### src/rtl/tile_dispatcher_pkg.sv
// Shared definitions for the tile dispatcher: FSM encoding and job-word type codes.
package tile_dispatcher_pkg;

  typedef enum logic [1:0] {
    StIdle   = 2'd0,
    StStream = 2'd1,
    StDrop   = 2'd2
  } state_e;

  // Only jobs led by an output-address word are dispatched; anything else is dropped.
  localparam logic [2:0] TYPE_OUTPUT_ADDR = 3'd0;

  typedef enum logic [2:0] {
    TypeOutputAddr = 3'd0,
    TypeTileCoord  = 3'd1,
    TypePalette    = 3'd2,
    TypeIterLimit  = 3'd3
  } job_type_e;

endpackage

### src/rtl/rr_free_select.sv
// Round-robin search for the first non-busy solver, scanning upward from rr_ptr with wrap.
module rr_free_select #(
  parameter int unsigned NumSolvers = 4,
  parameter int unsigned IdxW       = (NumSolvers > 1) ? $clog2(NumSolvers) : 1
) (
  input  logic [NumSolvers-1:0] busy,
  input  logic [IdxW-1:0]       rr_ptr,
  output logic                  found,
  output logic [IdxW-1:0]       index
);

  always_comb begin
    int cand;
    logic [IdxW-1:0] cand_idx;
    cand     = 0;
    cand_idx = '0;
    found    = 1'b0;
    index    = '0;
    // Walk offsets from farthest to nearest so the nearest free solver wins.
    for (int off = int'(NumSolvers) - 1; off >= 0; off--) begin
      cand = int'(rr_ptr) + off;
      if (cand >= int'(NumSolvers)) begin
        cand = cand - int'(NumSolvers);
      end
      cand_idx = IdxW'(cand);
      if (!busy[cand_idx]) begin
        found = 1'b1;
        index = cand_idx;
      end
    end
  end

endmodule

### src/rtl/tile_dispatcher.sv
// Routes host job streams to free tile solvers round-robin; malformed jobs are drained and dropped.
module tile_dispatcher
  import tile_dispatcher_pkg::*;
#(
  parameter int unsigned NUM_SOLVERS = 4,
  parameter int unsigned DATA_WIDTH  = 32
) (
  input  logic                   clock,
  input  logic                   reset,
  input  logic                   in_valid,
  input  logic [DATA_WIDTH-1:0]  in_data,
  input  logic                   in_end_of_stream,
  output logic                   in_ready,
  output logic [NUM_SOLVERS-1:0] sol_valid,
  output logic [DATA_WIDTH-1:0]  sol_data,
  output logic                   sol_end_of_stream,
  input  logic [NUM_SOLVERS-1:0] sol_ready,
  input  logic [NUM_SOLVERS-1:0] sol_done,
  output logic [NUM_SOLVERS-1:0] busy,
  output logic                   drop_error,
  output logic [15:0]            jobs_dispatched
);

  localparam int unsigned IdxW = $clog2(NUM_SOLVERS);

  state_e                 state_q, state_d;
  logic [IdxW-1:0]        sel_q, sel_d;
  logic [IdxW-1:0]        rr_ptr_q, rr_ptr_d;
  logic [NUM_SOLVERS-1:0] busy_q, busy_d;
  logic [15:0]            jobs_q, jobs_d;
  logic                   drop_error_q, drop_error_d;

  logic                   found;
  logic [IdxW-1:0]        free_idx;
  logic [2:0]             in_type;
  logic                   beat;

  assign in_type = in_data[DATA_WIDTH-1 -: 3];

  rr_free_select #(
    .NumSolvers (NUM_SOLVERS),
    .IdxW       (IdxW)
  ) u_rr_free_select (
    .busy   (busy_q),
    .rr_ptr (rr_ptr_q),
    .found  (found),
    .index  (free_idx)
  );

  always_comb begin
    state_d      = state_q;
    sel_d        = sel_q;
    rr_ptr_d     = rr_ptr_q;
    // Done on an idle solver is a no-op by construction of the mask.
    busy_d       = busy_q & ~sol_done;
    jobs_d       = jobs_q;
    drop_error_d = 1'b0;
    in_ready     = 1'b0;
    sol_valid    = '0;
    beat         = 1'b0;

    unique case (state_q)
      StIdle: begin
        if (in_valid) begin
          if (in_type != TYPE_OUTPUT_ADDR) begin
            state_d      = StDrop;
            drop_error_d = 1'b1;
          end else if (found) begin
            sel_d   = free_idx;
            state_d = StStream;
          end
        end
      end
      StStream: begin
        in_ready         = sol_ready[sel_q];
        sol_valid[sel_q] = in_valid;
        beat             = in_valid & in_ready;
        if (beat && in_end_of_stream) begin
          // Setting after the done-mask lets a coincident done lose to the job end.
          busy_d[sel_q] = 1'b1;
          rr_ptr_d      = (sel_q == IdxW'(NUM_SOLVERS - 1)) ? '0 : sel_q + IdxW'(1);
          jobs_d        = jobs_q + 16'd1;
          state_d       = StIdle;
        end
      end
      StDrop: begin
        in_ready = 1'b1;
        if (in_valid && in_end_of_stream) begin
          state_d = StIdle;
        end
      end
      default: state_d = StIdle;
    endcase
  end

  always_ff @(posedge clock) begin
    if (reset) begin
      state_q      <= StIdle;
      sel_q        <= '0;
      rr_ptr_q     <= '0;
      busy_q       <= '0;
      jobs_q       <= '0;
      drop_error_q <= 1'b0;
    end else begin
      state_q      <= state_d;
      sel_q        <= sel_d;
      rr_ptr_q     <= rr_ptr_d;
      busy_q       <= busy_d;
      jobs_q       <= jobs_d;
      drop_error_q <= drop_error_d;
    end
  end

  assign sol_data          = in_data;
  assign sol_end_of_stream = in_end_of_stream;
  assign busy              = busy_q;
  assign drop_error        = drop_error_q;
  assign jobs_dispatched   = jobs_q;

endmodule

### config.mk
export PLATFORM = ihp-sg13g2
export DESIGN_NAME = tile_dispatcher
export DESIGN_NICKNAME = d
export VERILOG_FILES = /design/src/rtl/tile_dispatcher_pkg.sv /design/src/rtl/rr_free_select.sv /design/src/rtl/tile_dispatcher.sv
export SDC_FILE = /design/constraint.sdc
export NUM_CORES = 1
export LEC_CHECK = 0
export BUFFER_PORTS_ARGS = -buffer_cell sg13g2_buf_2
export CAP_MARGIN = 10
export CORE_MARGIN = 22
export CORE_UTILIZATION = 43
export CTS_BUF_LIST = sg13g2_buf_8
export CTS_CLUSTER_DIAMETER = 60
export DETAILED_ROUTE_END_ITERATION = 12
export GPL_TIMING_DRIVEN = 0
export PLACE_DENSITY = 0.79
export SETUP_SLACK_MARGIN = 0.1
export SYNTH_ARGS = -nofsm -noshare
export SYNTH_HDL_FRONTEND = slang
export SYNTH_HIERARCHICAL = 1
export SYNTH_SLANG_ARGS = --single-unit
### constraint.sdc
create_clock -name clock -period 1.05 [get_ports clock]
set_input_delay 0.1575 -clock clock [delete_from_list [all_inputs] [get_ports clock]]
set_output_delay 0.1575 -clock clock [all_outputs]
set_load 0.005 [all_outputs]
==> run summary, run 1 <==
run status: finished with violations
failing checks: negative setup slack
top post-synthesis cells by area: dfrbpq_1 43%, buf_1 8.9%, mux2_1 5.9%, nor3_1 4.4%, nor2_1 4.0%
Worst Hold End: busy[2]
synth unique cells: 31
worst-skew pair later-pin latency: 140 ps
DRT Pass-1 Iters: 4
synth cell count leaders: 38 x buf_1, 27 x dfrbpq_1, 17 x nor2_1
Tightest Hold Check Type: in -> reg
worst r2r src: sel_q[1]
critical path arrival: 1160 ps
fin crit period: 1140 ps
Die ar.: 16600 µm²
core area: 7030 µm²
max-slew violations: 0
Max-Cap Viols: 0
Seq/Total Area, Yosys: 42.9%
max-fanout violation count: 0
DP HPWL: 6350 µm
Clock Skews: 1.79 ps
maximum vdd drop: 4.35 mV
flops & latches, synth: 27
mean number of vias per cell: 5.01
ys flop type: dfrbpq_1
antenna violations before repair: 0
pre-CTS setup slack: -470 ps
Final Cycle Share: 109%
pin count of the biggest net entering global routing: 9
leakage: 188 nW
Cells after Synth: 211
FF-to-FF End: jobs_dispatched[1]
PortBufs: 72
final worst-path setup slack: -90.6 ps
I/O pins: 103
wirelength, routed: 8090 µm
hold_ws: 207 ps
Nets: 386
die height: 129 µm
top cell type by total area after synthesis: dfrbpq_1
R2R cell count: 6
# DRC: 0
Startpoint Class: flip-flop
CTS tree: built
TritonCTS Sinks: 27
clk buf depth: 2
Antenna Cells: 0
first-pass GRT wire length: 11600 µm
worst-path maximum fanout: 2
H-tree levels: 2
Total Routing Usage GR: 6.58%
Data required, critical path: 1070 ps
antenna viol nets, final: 0
Worst setup EP type: flip-flop
clk slew on worst S/H paths: 30 ps
top cell type's share of synthesized area: 42.9%
Reg2Reg Setup Slack: -90 ps
CTS Root Cell: buf_8
syn_area_per_cell: 14.6 µm²
share of cells above drive strength 1: 35.4%
Least-Margin Pin Slew: 257 ps
Avg WL per Cell: 23.7 µm
Area Growth Syn to Fin: 45.4%
cts hold-fix bufs: 0
cell area after synthesis: 3080 µm²
type of the worst setup path: reg -> reg
RSZ-0062 raised after global routing: true
Synth Warn #: 4
die width: 129 µm
pwr dens: 492 nW/µm²
n_taps: 0
fmax: 877 MHz
CTS Buf Count: 5
Power, Total: 2.20 mW
count leader, synth: buf_1
Worst slew margin: 89.8%
Initial DRC Count: 94
vias: 1713
grt total ovfl: 0
endpoints failing setup: 22
WHS Path Cells: 3
Initial Util: 43.9%
count of final hold-check violations: 0
number of global-route vias before repair: 1712
GPL Wtd Cong: 0.618
row cnt: 22
hold_sp: sol_done[2]
-- cells in the final DEF (no fill, tap or decap), types with 2 or more instances in the layout --
cell and count:
buf_4 3, buf_2 80, a21oi_2 3, nand3_1 8, mux4_1 2, inv_1 16, o21ai_1 13, or3_2 2
nand4_1 5, nand2b_1 5, a221oi_1 2, mux2_1 10, nor3_2 7, a21oi_1 7, tiehi 27, dfrbpq_1 18
nor2_1 16, dfrbpq_2 9, nor2b_1 13, nand2_2 2, and4_1 3, buf_1 49, nor3_1 8, buf_8 10
nand2_1 8, nand3b_1 4
-- per-stage QoR --
step | TNS (ps) | cell area, µm² | util [%] | cells
final | -1340 | 4480 | 63.8 | 342
after global routing | -2870 | 4480 | 63.8 | 342
after detailed placement | -7360 | 4040 | 57.6 | 316
after floorplan | -185 | 3340 | - | 237
after global placement | -3940 | 3990 | 56.8 | 309
after CTS | -1340 | 4420 | 63.0 | 337
-- worst max path at each step --
stage / from / cells after the start / end
3_5_place_dp: state_q[0] / 7 / jobs_dispatched[15]
5_1_grt: sel_q[1] / 6 / busy[3]
6_report: sel_q[1] / 6 / jobs_dispatched[1]
3_3_place_gp: sel_q[1] / 5 / jobs_dispatched[7]
2_1_floorplan: sel_q[1] / 5 / jobs_dispatched[7]
4_1_cts: state_q[0] / 7 / jobs_dispatched[15]
-- state kept, by name, indices dropped and copies added, names as in the netlist --
name	flops
busy	4
drop_error	1
jobs_dispatched	16
rr_ptr_q	2
state_q	2
sel_q	2
-- per-layer routing --
layer | routed length [µm] | GRT usage (%)
Metal2 | 4250 | 16.1
Metal3 | 3670 | 10.8
Metal4 | 171 | 0
Metal5 | 0 | 0
-- what timing repair did --
item | in CTS | in global routing
setup endpoints to repair | 29 | 30
setup buffers | 14 | 5
pin swaps | 11 | 8
gates resized for setup | 24 | 9
-- layout make-up --
class / instances / area [µm²]
flip-flops and latches: 27 / 1340
plain buffers: 40 / 330
repair buffers: 98 / 958
multi-input cells: 128 / 1450
tie cells: 27 / 196
clock buffers: 5 / 118
inverters: 15 / 83.5
fillers: 361 / 2540
clock inverters: 2 / 10.9
-- critical path, stage by stage (launching register included) --
cell and delay, ps:
dfrbpq_2 190, mux4_1 230, nand4_1 180, buf_4 130
buf_2 80, o21ai_1 110, a21oi_1 90
-- power by group --
group          total (mW)  internal [mW]  switching (mW)
Clock               0.610          0.358           0.252
Sequential           1.41           1.40         0.00544
Combinational       0.186         0.0977          0.0880
-- logic make-up after synthesis --
logic type	after synthesis	synth area share, %
AO/OA/AOI/OAI	27	8.47
XOR/XNOR	1	0.471
buffers and inverters	55	12.4
flip-flops	27	42.9
multiplexers	13	9.01
other	1	0.235
AND/OR/NAND/NOR	87	26.5
No activity file was read; power rests on OpenSTA's default activity.
==> run 2, diff against run 1 <==
PLACE_DENSITY = 0.76   (was 0.79)
==> run 2 against run 1 <==
Die area did not move. Critical path depth is the same. Core utilization rose by 0.72 points. Sequential share of layout area decreased by 0.21 points. Clock skew shrank 0.64 ps. Clock power is essentially flat. Highest routed layer unchanged. Maximum frequency shrank 2.4%. The flow still finishes with violations (negative setup slack). Sequential power hardly changed.
==> run summary, run 2 (synthesis results as in run 1) <==
Power, Total: 2.21 mW
grt total ovfl: 0
clk buf depth: 2
wirelength, routed: 8210 µm
maximum vdd drop: 4.88 mV
CP max-delay cell: or4_1
Die ar.: 16600 µm²
Startpoint Class: flip-flop
wire length on Metal3: 3500 µm
placed cell count: 316
RSZ-0062 raised after global routing: true
Antenna Cells: 0
CTS Root Cell: buf_8
PortBufs: 72
max-fanout violation count: 0
GPL Wtd Cong: 0.589
clk slew on worst S/H paths: 30 ps
Worst slew margin: 90.1%
final non-filler cell total: 346
type of the worst setup path: reg -> reg
Max-Cap Viols: 0
TritonCTS Sinks: 27
antenna violations before repair: 0
fmax: 856 MHz
die height: 129 µm
most frequent cells in the layout: 81 x buf_2, 51 x buf_1, 27 x tiehi
critical path arrival: 1200 ps
failing checks: negative setup slack
commonest non-fill, non-tap cell in the layout: buf_2
first-pass GRT wire length: 11500 µm
Least-Margin Pin Slew: 247 ps
I/O pins: 103
endpoints failing setup: 22
mean number of vias per cell: 5.02
number of global-route vias before repair: 1656
DP HPWL: 6300 µm
CP Cell Sequence: nand4_1, or4_1, buf_4, buf_8, nor4_2, mux2_1
Nets: 390
row cnt: 22
worst-skew pair later-pin latency: 150 ps
Metal2 wire length: 4550 µm
worst-path maximum fanout: 8
# DRC: 0
count of final hold-check violations: 0
pin count of the biggest net entering global routing: 9
WL Metal4: 161 µm
die width: 129 µm
n_taps: 0
Initial DRC Count: 76
hold_ws: 207 ps
CTS Buf Count: 5
CTS tree: built
antenna viol nets, final: 0
Worst path max stage delay: 240 ps
fin crit period: 1170 ps
Avg WL per Cell: 23.7 µm
Clock Skews: 1.16 ps
max reg flops: 16
Area Growth Syn to Fin: 47.0%
final worst-path setup slack: -119 ps
post-route cell area: 4530 µm²
vias: 1737
Initial Util: 43.9%
Data required, critical path: 1080 ps
H-tree levels: 2
share of cells above drive strength 1: 38.7%
cts hold-fix bufs: 0
leakage: 185 nW
Placed Area: 4040 µm²
Total Routing Usage GR: 6.51%
Tightest Hold Check Type: in -> reg
DRT Pass-1 Iters: 4
Worst setup EP type: flip-flop
core area: 7030 µm²
run status: finished with violations
pwr dens: 487 nW/µm²
Final Cycle Share: 111%
max-slew violations: 0
==> run 2: cell types whose count changed in the layout (fill, tap and decap cells not counted), sizes merged <==
| cell | before | now |
|---|---|---|
| buf | 143 | 147 |
==> run 2: routing by layer <==
layer,up-vias,global-route usage [%],part of all wire [%]
Metal1,953,-,-
Metal2,751,17.3,55
Metal4,0,0,2.0
Metal3,33,9.74,43
Metal5,-,0,0
==> run 2: final cells by class <==
| class | instances | area [µm²] |
|---|---|---|
| tie cells | 27 | 196 |
| plain buffers | 40 | 321 |
| fillers | 362 | 2490 |
| clock inverters | 2 | 10.9 |
| flip-flops and latches | 27 | 1340 |
| repair buffers | 102 | 974 |
| inverters | 15 | 88.9 |
| clock buffers | 5 | 118 |
| multi-input cells | 128 | 1480 |
==> run 2: worst paths after layout <==
path / startpoint / end / slack [ps] / depth (start not counted)
worst max-delay path: jobs_dispatched[2] / jobs_dispatched[11] / -120 / 6
worst min-delay path: sol_done[1] / busy[1] / 210 / 3
worst max register to register: jobs_dispatched[2] / jobs_dispatched[11] / -120 / 6
worst min register to register: jobs_dispatched[3] / jobs_dispatched[3] / 340 / 2
==> run 2: metrics by stage <==
step | setup WS (ps) | utilization, % | TNS (ps)
floorplan | -37.0 | - | -185
global placement | -259 | 56.8 | -3820
detailed placement | -421 | 57.6 | -6750
CTS | -120 | 61.8 | -1010
global route | -163 | 64.5 | -2150
finish | -119 | 64.5 | -1220
==> run 2: power by group <==
group,switching [mW],total (mW),internal [mW]
combinational,0.0903,0.188,0.0978
clock,0.255,0.613,0.358
sequential,0.00235,1.41,1.40
total,0.348,2.21,1.86
==> run 2: timing repair <==
item                                    CTS  global route
setup buffers                            14             9
endpoints found under the setup margin   29            30
pin swaps                                 8            16
resized for setup                        17            26
cloned                                    0             0
==> run 2: critical path: cells and delay by family, from the launching register on <==
| kind | cells | cell delay (ps) |
|---|---|---|
| AND/OR/NAND/NOR | 3 | 510 |
| flip-flops | 1 | 200 |
| buffers and inverters | 2 | 170 |
| multiplexers | 1 | 180 |
